## config.mk

```make
export PLATFORM = asap7
export DESIGN_NAME = sub_128_seq
export DESIGN_NICKNAME = d
export VERILOG_FILES = /design/src/rtl/sub_128_seq.sv
export SDC_FILE = /design/constraint.sdc
export NUM_CORES = 1
export LEC_CHECK = 0
export ABC_CLOCK_PERIOD_IN_PS = 1060
export BUFFER_PORTS_ARGS = -buffer_cell BUFx4_ASAP7_75t_R
export CAP_MARGIN = 30
export CORE_MARGIN = 0.75
export CORE_UTILIZATION = 54
export CORNER = WC
export CTS_BUF_LIST = BUFx8_ASAP7_75t_R
export CTS_CLUSTER_DIAMETER = 50
export DETAILED_ROUTE_END_ITERATION = 6
export PLACE_DENSITY = 0.8
export SLEW_MARGIN = 5
export SYNTH_ARGS = -nofsm -noshare
export SYNTH_HDL_FRONTEND = slang
export SYNTH_SLANG_ARGS = --single-unit
```

## constraint.sdc

```tcl
# times in ps, capacitances in fF
create_clock -name clk -period 1060 [get_ports clk]
set_input_delay 212 -clock clk [delete_from_list [all_inputs] [get_ports clk]]
set_output_delay 212 -clock clk [all_outputs]
set_load 1 [all_outputs]
```

## src/rtl/sub_128_seq.sv

```systemverilog
// Multi-cycle M-bit subtractor: diff = a - b - bin, one W-bit chunk per cycle, LSB chunk first.
// Valid/ready on both sides, one operation in flight.
module sub_128_seq #(
  parameter int unsigned M = 128,
  parameter int unsigned W = 32
) (
  input  logic         clk,
  input  logic         rst_n,
  input  logic         in_valid,
  output logic         in_ready,
  input  logic [M-1:0] a,
  input  logic [M-1:0] b,
  input  logic         bin,
  output logic         out_valid,
  input  logic         out_ready,
  output logic [M-1:0] diff,
  output logic         bout
);

  localparam int unsigned NCH  = M / W;
  localparam int unsigned IdxW = (NCH > 1) ? $clog2(NCH) : 1;

  typedef enum logic [1:0] {StIdle, StRun, StDone} state_e;

  state_e            state_q, state_d;
  logic [M-1:0]      a_q, a_d;
  logic [M-1:0]      b_q, b_d;
  logic [M-1:0]      diff_q, diff_d;
  logic              borrow_q, borrow_d;
  logic              bout_q, bout_d;
  logic [IdxW-1:0]   idx_q, idx_d;
  logic [W:0]        sub;

  always_ff @(posedge clk or negedge rst_n) begin
    if (!rst_n) begin
      state_q  <= StIdle;
      a_q      <= '0;
      b_q      <= '0;
      diff_q   <= '0;
      borrow_q <= 1'b0;
      bout_q   <= 1'b0;
      idx_q    <= '0;
    end else begin
      state_q  <= state_d;
      a_q      <= a_d;
      b_q      <= b_d;
      diff_q   <= diff_d;
      borrow_q <= borrow_d;
      bout_q   <= bout_d;
      idx_q    <= idx_d;
    end
  end

  always_comb begin
    state_d  = state_q;
    a_d      = a_q;
    b_d      = b_q;
    diff_d   = diff_q;
    borrow_d = borrow_q;
    bout_d   = bout_q;
    idx_d    = idx_q;
    // W+1-bit difference of the current chunk; the top bit is the borrow out.
    sub = {1'b0, a_q[idx_q*W +: W]} - {1'b0, b_q[idx_q*W +: W]} - {{W{1'b0}}, borrow_q};

    unique case (state_q)
      StIdle: begin
        if (in_valid) begin
          a_d      = a;
          b_d      = b;
          borrow_d = bin;
          idx_d    = '0;
          state_d  = StRun;
        end
      end
      StRun: begin
        diff_d[idx_q*W +: W] = sub[W-1:0];
        borrow_d             = sub[W];
        if (idx_q == IdxW'(NCH - 1)) begin
          bout_d  = sub[W];
          idx_d   = '0;
          state_d = StDone;
        end else begin
          idx_d = idx_q + IdxW'(1);
        end
      end
      StDone: begin
        if (out_ready) begin
          state_d = StIdle;
        end
      end
      default: state_d = StIdle;
    endcase
  end

  assign in_ready  = (state_q == StIdle);
  assign out_valid = (state_q == StDone);
  assign diff      = diff_q;
  assign bout      = bout_q;

endmodule

```

==> impl_results.md, run 1 <==
- Clk buf depth: 3
- Crit path DAT: 1141 ps
- Diode count: 0
- CP cell instances: BUFx6f > BUFx3 > AO21x1 > FAx1 > FAx1 > OAI21x1 > AO22x1 > OA211x2 > OR4x1 > AND4x2 > OA211x2 > OR4x1 > AOI21x1
- Multi-input gate area: 177.0 µm²
- Row count: 93
- Syn Inst Count: 2328
- Crit-path max cell delay: 133 ps
- Area Overhead vs Synth: 20.03%
- Yosys warning count: 1
- Die X-Extent: 26.76 µm
- Port bufs: 391
- CTS tree: done
- Synth area leaders: DFFASRHQNx1 43%, AO21x1 7.5%, NOR2x1 7.5%
- Async SR Flop Fraction: 1.000
- Synth Cell Area: 344.5 µm²
- Reg-to-Reg Start: idx_q[1]
- Final Routed Wirelength: 7.833 mm
- Critical Path Stages: 13
- CTS Buf Count: 48
- DRT antenna net count: 0
- Unrepaired setup endpoints after global routing: no
- Final Max Tran Viols: 21
- Hold buffers post-CTS: 0
- Post-cts resize count: 0
- DRC errors left: 0
- Sink Count: 390
- Starting Density: 0.5441
- CP delay by family, top: compound AO/OA/AOI/OAI gates
- Setup slack, reg-to-reg: 3 ps
- Vias after detailed routing: 24460
- Worst skew pair latency: 127 ps
- Wire per inst: 2.359 µm
- Detail Placement HPWL: 5.959 mm
- Setup violators final: 0
- CP Class: flop to flop
- Outcome: finished, violations left
- R2R cell count: 13
- R2R Path End: diff[124]
- Clk slew on worst S/H paths: 22 ps
- RD Place Congestion: 0.5919
- Max Cap Violations: 0
- Failing checks: max-slew violations
- Die Y: 26.76 µm
- Tcrit/Tclk final: 0.9976
- Share of layout cells above drive strength 1: 0.3734
- WP buf/inv: 2
- Total core area: 633.2 µm²
- Min-delay worst type: input pin to asynchronous set/reset pin
- Crit start category: flop
- Top_reg_cell synth: DFFASRHQNx1
- Relative slew slack: -0.04880
- Nets@finish: 3311
- Register area share after synthesis: 0.4291
- First-pass GRT wire length: 12.03 mm
- Commonest cells after routing, fill and taps aside: 390 x DFFASRHQNx1, 390 x TIEHIx1, 390 x BUFx4
- Setup Fix Bufs, Post-CTS: 0
- Final hold viol count: 0
- GRT Util Overall: 0.1310
- Slowest-stage cell, CP: BUFx3
- Mean post-synth cell area: 0.1480 µm²
- Seq cells post-synth: 390
- Vias per cell: 7.364
- Die area: 716.0 µm²
- Fmax: 945.6 MHz
- Initial DRC count: 677
- WP data required: 1144 ps
- Total grt overflow: 0
- Slew @ Worst Pin: 335.6 ps
- Reg area: 147.8 µm²
- Share of the synthesized area in the top cell type: 0.4291
- Final Skew: 10.68 ps
- I/O pin count: 392
- DR pass1 iterations: 4
- Crit path max fanout: 66
- Number of fillers in the final layout: 3150
- Post-Route Setup TNS: 0 ps
- CTS root buf: BUFx8
- Tmin final: 1057 ps
- Vias in the first global route: 22540
- Biggest area consumer among synthesized cells: DFFASRHQNx1
- Library cells used by synthesis: 44
- Critical Path End Type: flop
- H-tree lvl count: 2
- Largest net degree at the start of global routing: 94
sequential cells by signal, indices dropped and copies added (netlist names):
signal	cells
a_q	128
bout	1
b_q	128
borrow_q	1
state_q	2
diff	128
idx_q	2
worst reg2reg max path, stage by stage (launching register included):
cell,delay (ps)
DFFASRHQNx1,111
BUFx6f,62
BUFx3,232
AO21x1,57
FAx1,54
FAx1,71
OAI21x1,34
AO22x1,49
OA211x2,60
OR4x1,67
AND4x2,41
OA211x2,50
OR4x1,94
AOI21x1,32
synthesized netlist by cell type (7+ instances only):
| master | number |
|---|---|
| AND3x1 | 16 |
| OR3x1 | 27 |
| OA211x2 | 97 |
| BUFx3 | 19 |
| OAI21x1 | 19 |
| AOI211x1 | 67 |
| NAND2x1 | 148 |
| OR2x2 | 67 |
| AO21x1 | 297 |
| OR4x1 | 23 |
| AND4x1 | 7 |
| BUFx2 | 128 |
| AND2x2 | 123 |
| AO22x1 | 8 |
| AOI21x1 | 15 |
| OR5x1 | 9 |
| AO211x2 | 105 |
| OA21x2 | 156 |
| XOR2x2 | 15 |
| INVx1 | 183 |
| DFFASRHQNx1 | 390 |
| NOR2x1 | 294 |
| AOI22x1 | 7 |
| XNOR2x2 | 57 |
layout make-up:
type / instances / share of cell area
clock buffers: 64 / 0.02708
clock inverters: 26 / 0.003526
inverters: 185 / 0.01989
multi-input cells: 1601 / 0.4280
flip-flops and latches: 390 / 0.3575
well taps: 233 / 0.01643
tie cells: 390 / 0.04125
repair buffers: 432 / 0.1063
routing by layer:
metal | vias to the layer above | wire, µm | global-route usage | share of wire
M7 | - | 0 | 0 | 0
M6 | 0 | 0 | 0 | 0
M5 | 0 | 226 | 0.02406 | 0.029
M4 | 259 | 1091 | 0.04020 | 0.14
M3 | 1796 | 3716 | 0.2576 | 0.47
M2 | 13390 | 2799 | 0.3234 | 0.36
M1 | 9011 | - | - | -
worst max-delay path by stage:
stage                  start   endpoint
floorplan           idx_q[0]   diff[27]
global placement    idx_q[1]  diff[124]
detailed placement  idx_q[1]  diff[124]
CTS                 idx_q[1]  diff[124]
global route        idx_q[1]  diff[124]
finish              idx_q[1]  diff[124]
through the flow:
step | hold slack (ps) | std cells | area (µm²) | setup WS [ps] | utilization
after detailed placement | 102.4 | 3231 | 400.9 | 86.56 | 0.6331
after global placement | 102.4 | 3231 | 400.9 | 90.51 | 0.6331
after floorplan | 100.0 | 2717 | 361.5 | 0.2457 | -
after CTS | 86.50 | 3321 | 413.5 | 77.52 | 0.6530
after global routing | 79.07 | 3321 | 413.5 | 8.173 | 0.6530
final | 86.78 | 3321 | 413.5 | 2.517 | 0.6530
logic make-up (layout without fill, tap and decap cells):
| group | count (synthesis) | in the layout | synth area share |
|---|---|---|---|
| xor+xnor | 72 | 72 | 0.03352 |
| other cells | 1 | 390 | 0.0001270 |
| fa+ha+maj | 6 | 6 | 0.002709 |
| simple gates | 724 | 724 | 0.1873 |
| flops | 390 | 390 | 0.4291 |
| compound gates | 799 | 799 | 0.2901 |
| buf+inv | 336 | 707 | 0.05709 |
Power of run 1 is left out: the tool's default activity adds up to more than one toggle a clock period on the data nets, which glitch-free logic cannot reach.
==> run 2: changes to the inputs <==
--- a/config.mk
+++ b/config.mk
@@ -5,16 +5,16 @@
 export SDC_FILE = /design/constraint.sdc
 export NUM_CORES = 1
 export LEC_CHECK = 0
-export ABC_CLOCK_PERIOD_IN_PS = 1060
+export ABC_CLOCK_PERIOD_IN_PS = 1111
 export BUFFER_PORTS_ARGS = -buffer_cell BUFx4_ASAP7_75t_R
 export CAP_MARGIN = 30
 export CORE_MARGIN = 0.75
-export CORE_UTILIZATION = 54
+export CORE_UTILIZATION = 60
 export CORNER = WC
 export CTS_BUF_LIST = BUFx8_ASAP7_75t_R
 export CTS_CLUSTER_DIAMETER = 50
 export DETAILED_ROUTE_END_ITERATION = 6
-export PLACE_DENSITY = 0.8
+export PLACE_DENSITY = 0.84
 export SLEW_MARGIN = 5
 export SYNTH_ARGS = -nofsm -noshare
 export SYNTH_HDL_FRONTEND = slang
==> constraint.sdc (replaced) <==
# times in ps, capacitances in fF
create_clock -name clk -period 1111 [get_ports clk]
set_input_delay 222.2 -clock clk [delete_from_list [all_inputs] [get_ports clk]]
set_output_delay 222.2 -clock clk [all_outputs]
set_load 1 [all_outputs]
==> impl_results.md, run 2 (synthesis results as in run 1) <==
- Outcome: complete, no violations
- WP data required: 1203 ps
- CP delay by family, top: compound AO/OA/AOI/OAI gates
- R2R cell count: 13
- Share of layout cells above drive strength 1: 0.3691
- Crit path max fanout: 105
- Final Routed Wirelength: 7.755 mm
- CP Class: flop to flop
- Die area: 648.3 µm²
- Vias per cell: 7.566
- Tcrit/Tclk final: 0.8915
- Vias after detailed routing: 24600
- WP buf/inv: 2
- Relative slew slack: 0.07921
- Final std cells w/o fill: 3251
- Setup violators final: 0
- Final hold viol count: 0
- Total core area: 568.4 µm²
- Setup slack, reg-to-reg: 120 ps
- Crit path DAT: 1082 ps
- Initial DRC count: 822
- M2 WL: 2.653 mm
- Port bufs: 391
- Final hold slack: 100.0 ps
- Die Y: 25.46 µm
- Setup Fix Bufs, Post-CTS: 0
- R2R Path End: diff[59]
- Final Max Tran Viols: 0
- Slowest-stage cell, CP: BUFx3
- DRC errors left: 0
- Post-Route Setup TNS: 0 ps
- Most used cell, CP: OA211x2
- Slew @ Worst Pin: 294.7 ps
- Unrepaired setup endpoints after global routing: no
- Worst skew pair latency: 126 ps
- Row count: 88
- Max Cap Violations: 0
- First-pass GRT wire length: 11.95 mm
- GRT Util Overall: 0.1428
- Die X-Extent: 25.46 µm
- Clk buf depth: 3
- CP cell instances: BUFx6f > BUFx3 > NAND2x1 > OA211x2 > AOI211x1 > OAI21x1 > OA211x2 > OA21x2 > OA221x2 > OA211x2 > OA31x2 > XOR2x2 > OA21x2
- CTS Buf Count: 47
- Largest net degree at the start of global routing: 106
- Final Skew: 10.05 ps
- Nets@finish: 3302
- CTS root buf: BUFx8
- Hold buffers post-CTS: 0
- Wire per inst: 2.385 µm
- Post-cts resize count: 0
- Min-delay worst type: input pin to asynchronous set/reset pin
- DR WL M4: 1.108 mm
- Commonest cells after routing, fill and taps aside: 390 x DFFASRHQNx1, 390 x TIEHIx1, 390 x BUFx4
- Reg-to-Reg Start: idx_q[0]
- Fmax: 1010 MHz
- Vias in the first global route: 22580
- Area Overhead vs Synth: 19.04%
- Detail Placement HPWL: 5.845 mm
- Diode count: 0
- RD Place Congestion: 0.5815
- DR pass1 iterations: 4
- DRT antenna net count: 0
- Sink Count: 390
- H-tree lvl count: 2
- Critical Path End Type: flop
- Crit start category: flop
- Crit-path max cell delay: 117 ps
- M3 wire length: 3.758 mm
- Starting Density: 0.6061
- Clk slew on worst S/H paths: 23 ps
- I/O pin count: 392
- Total grt overflow: 0
- Dpl cells: 3166
- Tmin final: 990.5 ps
- CTS tree: done
## run 2: cell type report
cell class                      instances  area [µm²]
Sequential cell                       390       147.8
Tie cell                              390       17.06
Inverter                              185       8.223
Tap cell                              176       5.132
Timing Repair Buffer                  424       43.39
Clock buffer                           55       9.623
Fill cell                            2789       158.3
Multi-Input combinational cell       1601       177.0
Clock inverter                         30       1.866
## run 2: worst max path at each step
| stage | startpoint | to | slack [ps] | depth (start not counted) |
|---|---|---|---|---|
| 2_1_floorplan | idx_q[0] | diff[27] | 42 | 21 |
| 3_3_place_gp | idx_q[0] | diff[59] | 143 | 13 |
| 3_5_place_dp | idx_q[0] | diff[59] | 130 | 13 |
| 4_1_cts | idx_q[0] | diff[59] | 123 | 13 |
| 5_1_grt | idx_q[0] | diff[59] | 87 | 13 |
| 6_report | idx_q[0] | diff[59] | 120 | 13 |
## run 2: metal layers
layer,share of wire,vias up,GRT usage
M3,0.48,1912,0.2859
M1,-,8989,-
M2,0.34,13420,0.3417
M6,0,0,0
M5,0.030,0,0.02760
M7,0,-,0
M4,0.14,274,0.04801
## run 2: per-stage QoR
stage	utilization	setup WS (ps)	cell area, µm²
global placement	0.7013	142.7	398.6
finish	0.7215	120.5	410.1
floorplan	-	42.10	361.5
CTS	0.7215	123.3	410.1
detailed placement	0.7013	130.4	398.6
global route	0.7215	87.01	410.1
Power of run 2 is left out for the same reason.
==> run 3: changes to the inputs <==
--- a/config.mk
+++ b/config.mk
@@ -15,6 +15,7 @@
 export CTS_CLUSTER_DIAMETER = 50
 export DETAILED_ROUTE_END_ITERATION = 6
 export PLACE_DENSITY = 0.84
+export RECOVER_POWER = 25
 export SLEW_MARGIN = 5
 export SYNTH_ARGS = -nofsm -noshare
 export SYNTH_HDL_FRONTEND = slang
==> impl_results.md, run 3 (synthesis results as in run 1) <==
- Area Overhead vs Synth: 18.94%
- Unrepaired setup endpoints after global routing: no
- Commonest cells after routing, fill and taps aside: 390 x DFFASRHQNx1, 390 x TIEHIx1, 390 x BUFx4
- Post-layout util: 0.7209
- Post-cts resize count: 0
- Total core area: 568.4 µm²
- Setup Fix Bufs, Post-CTS: 0
- Clk slew on worst S/H paths: 23 ps
- Fmax: 1010 MHz
- Starting Density: 0.6061
- Diode count: 0
- Sink Count: 390
- Crit path max fanout: 105
- Max Cap Violations: 0
- WP buf/inv: 2
- CTS Buf Count: 47
- Final Skew: 10.05 ps
- CP delay by family, top: compound AO/OA/AOI/OAI gates
- Vias per cell: 7.565
- Die X-Extent: 25.46 µm
- CTS root buf: BUFx8
- DR pass1 iterations: 4
- Die Y: 25.46 µm
- Total grt overflow: 0
- Clk buf depth: 3
- Vias after detailed routing: 24590
- Vias in the first global route: 22580
- Hold buffers post-CTS: 0
- RD Place Congestion: 0.5815
- Post-Route Setup TNS: 0 ps
- Critical Path End Type: flop
- Wire per inst: 2.385 µm
- Share of layout cells above drive strength 1: 0.3691
- H-tree lvl count: 2
- Tmin final: 990.4 ps
- DRT antenna net count: 0
- Crit start category: flop
- Crit path DAT: 1082 ps
- Placed inst area: 398.6 µm²
- Crit-path max cell delay: 117 ps
- Die area: 648.3 µm²
- Min-delay worst type: flop to flop
- Largest net degree at the start of global routing: 106
- CP cell instances: BUFx6f > BUFx3 > NAND2x1 > OA211x2 > AOI211x1 > OAI21x1 > OA211x2 > OA21x2 > OA221x2 > OA211x2 > OA31x2 > XOR2x2 > OA21x2
- Detail Placement HPWL: 5.845 mm
- CP Class: flop to flop
- Worst skew pair latency: 126 ps
- Tcrit/Tclk final: 0.8914
- I/O pin count: 392
- Row count: 88
- Most used cell, CP: OA211x2
- Setup violators final: 0
- Port bufs: 391
- Post-route cell area: 409.8 µm²
- Final Routed Wirelength: 7.755 mm
- CTS tree: done
- Nets@finish: 3302
- Slew @ Worst Pin: 607.7 ps
- Initial DRC count: 822
- Reg area: 147.8 µm²
- DRC errors left: 0
- Multi-input gate area: 177.0 µm²
- First-pass GRT wire length: 11.95 mm
- Failing checks: max-slew violations
- WP data required: 1203 ps
- Slowest-stage cell, CP: BUFx3
- GRT Util Overall: 0.1428
- Outcome: finished, violations left
- Number of fillers in the final layout: 2796
- Final hold viol count: 0
- Final Max Tran Viols: 310
- Relative slew slack: -0.8992
==> run 3: changes by cell type in the layout (fill, tap and decap cells not counted) <==
| cell | before | now |
|---|---|---|
| BUFx6f | 9 | 7 |
| BUFx2 | 12 | 16 |
| BUFx5 | 4 | 3 |
| BUFx12 | 1 | 0 |
==> run 3: final cells by class <==
type	count	share of cell area
multi-input combinational	1601	0.4319
sequential	390	0.3608
timing repair buffer	424	0.1050
tie	390	0.04163
clock buffer	55	0.02348
inverter	185	0.02007
tap	176	0.01252
clock inverter	30	0.004555
==> run 3: metal layers <==
metal  global-route usage  vias to the layer above  routed length [µm]
M1                      -                     8989                   -
M2                 0.3417                    13410                2651
M3                 0.2859                     1924                3755
M4                0.04801                      276                1113
M5                0.02760                        0                 234
M6                      0                        0                   0
M7                      0                        -                   0
==> run 3: through the flow <==
| stage | hold slack, ps | worst slack, ps | cells |
|---|---|---|---|
| after floorplan | 100.0 | 42.10 | 2717 |
| after global placement | 102.0 | 142.7 | 3166 |
| after detailed placement | 102.2 | 130.4 | 3166 |
| after CTS | 102.6 | 123.3 | 3251 |
| after global routing | 106.3 | 87.01 | 3251 |
| final | 102.5 | 120.6 | 3251 |
==> run 3: worst paths after layout <==
check	slack, ps	cells past startpoint	start	end
worst min register to register	103	3	diff[57]	diff[57]
worst max register to register	121	13	idx_q[0]	diff[59]
worst min-delay path	103	3	diff[57]	diff[57]
min in group asynchronous	217	1	rst_n	diff[58]
max in group asynchronous	433	2	rst_n	diff[67]
worst max-delay path	121	13	idx_q[0]	diff[59]
==> run 3: worst min-delay path, cell delays in order (launching register included) <==
cell and delay [ps]:
DFFASRHQNx1 78, INVx1 17, NOR2x1 18, AOI21x1 12
Power of run 3 is left out for the same reason.
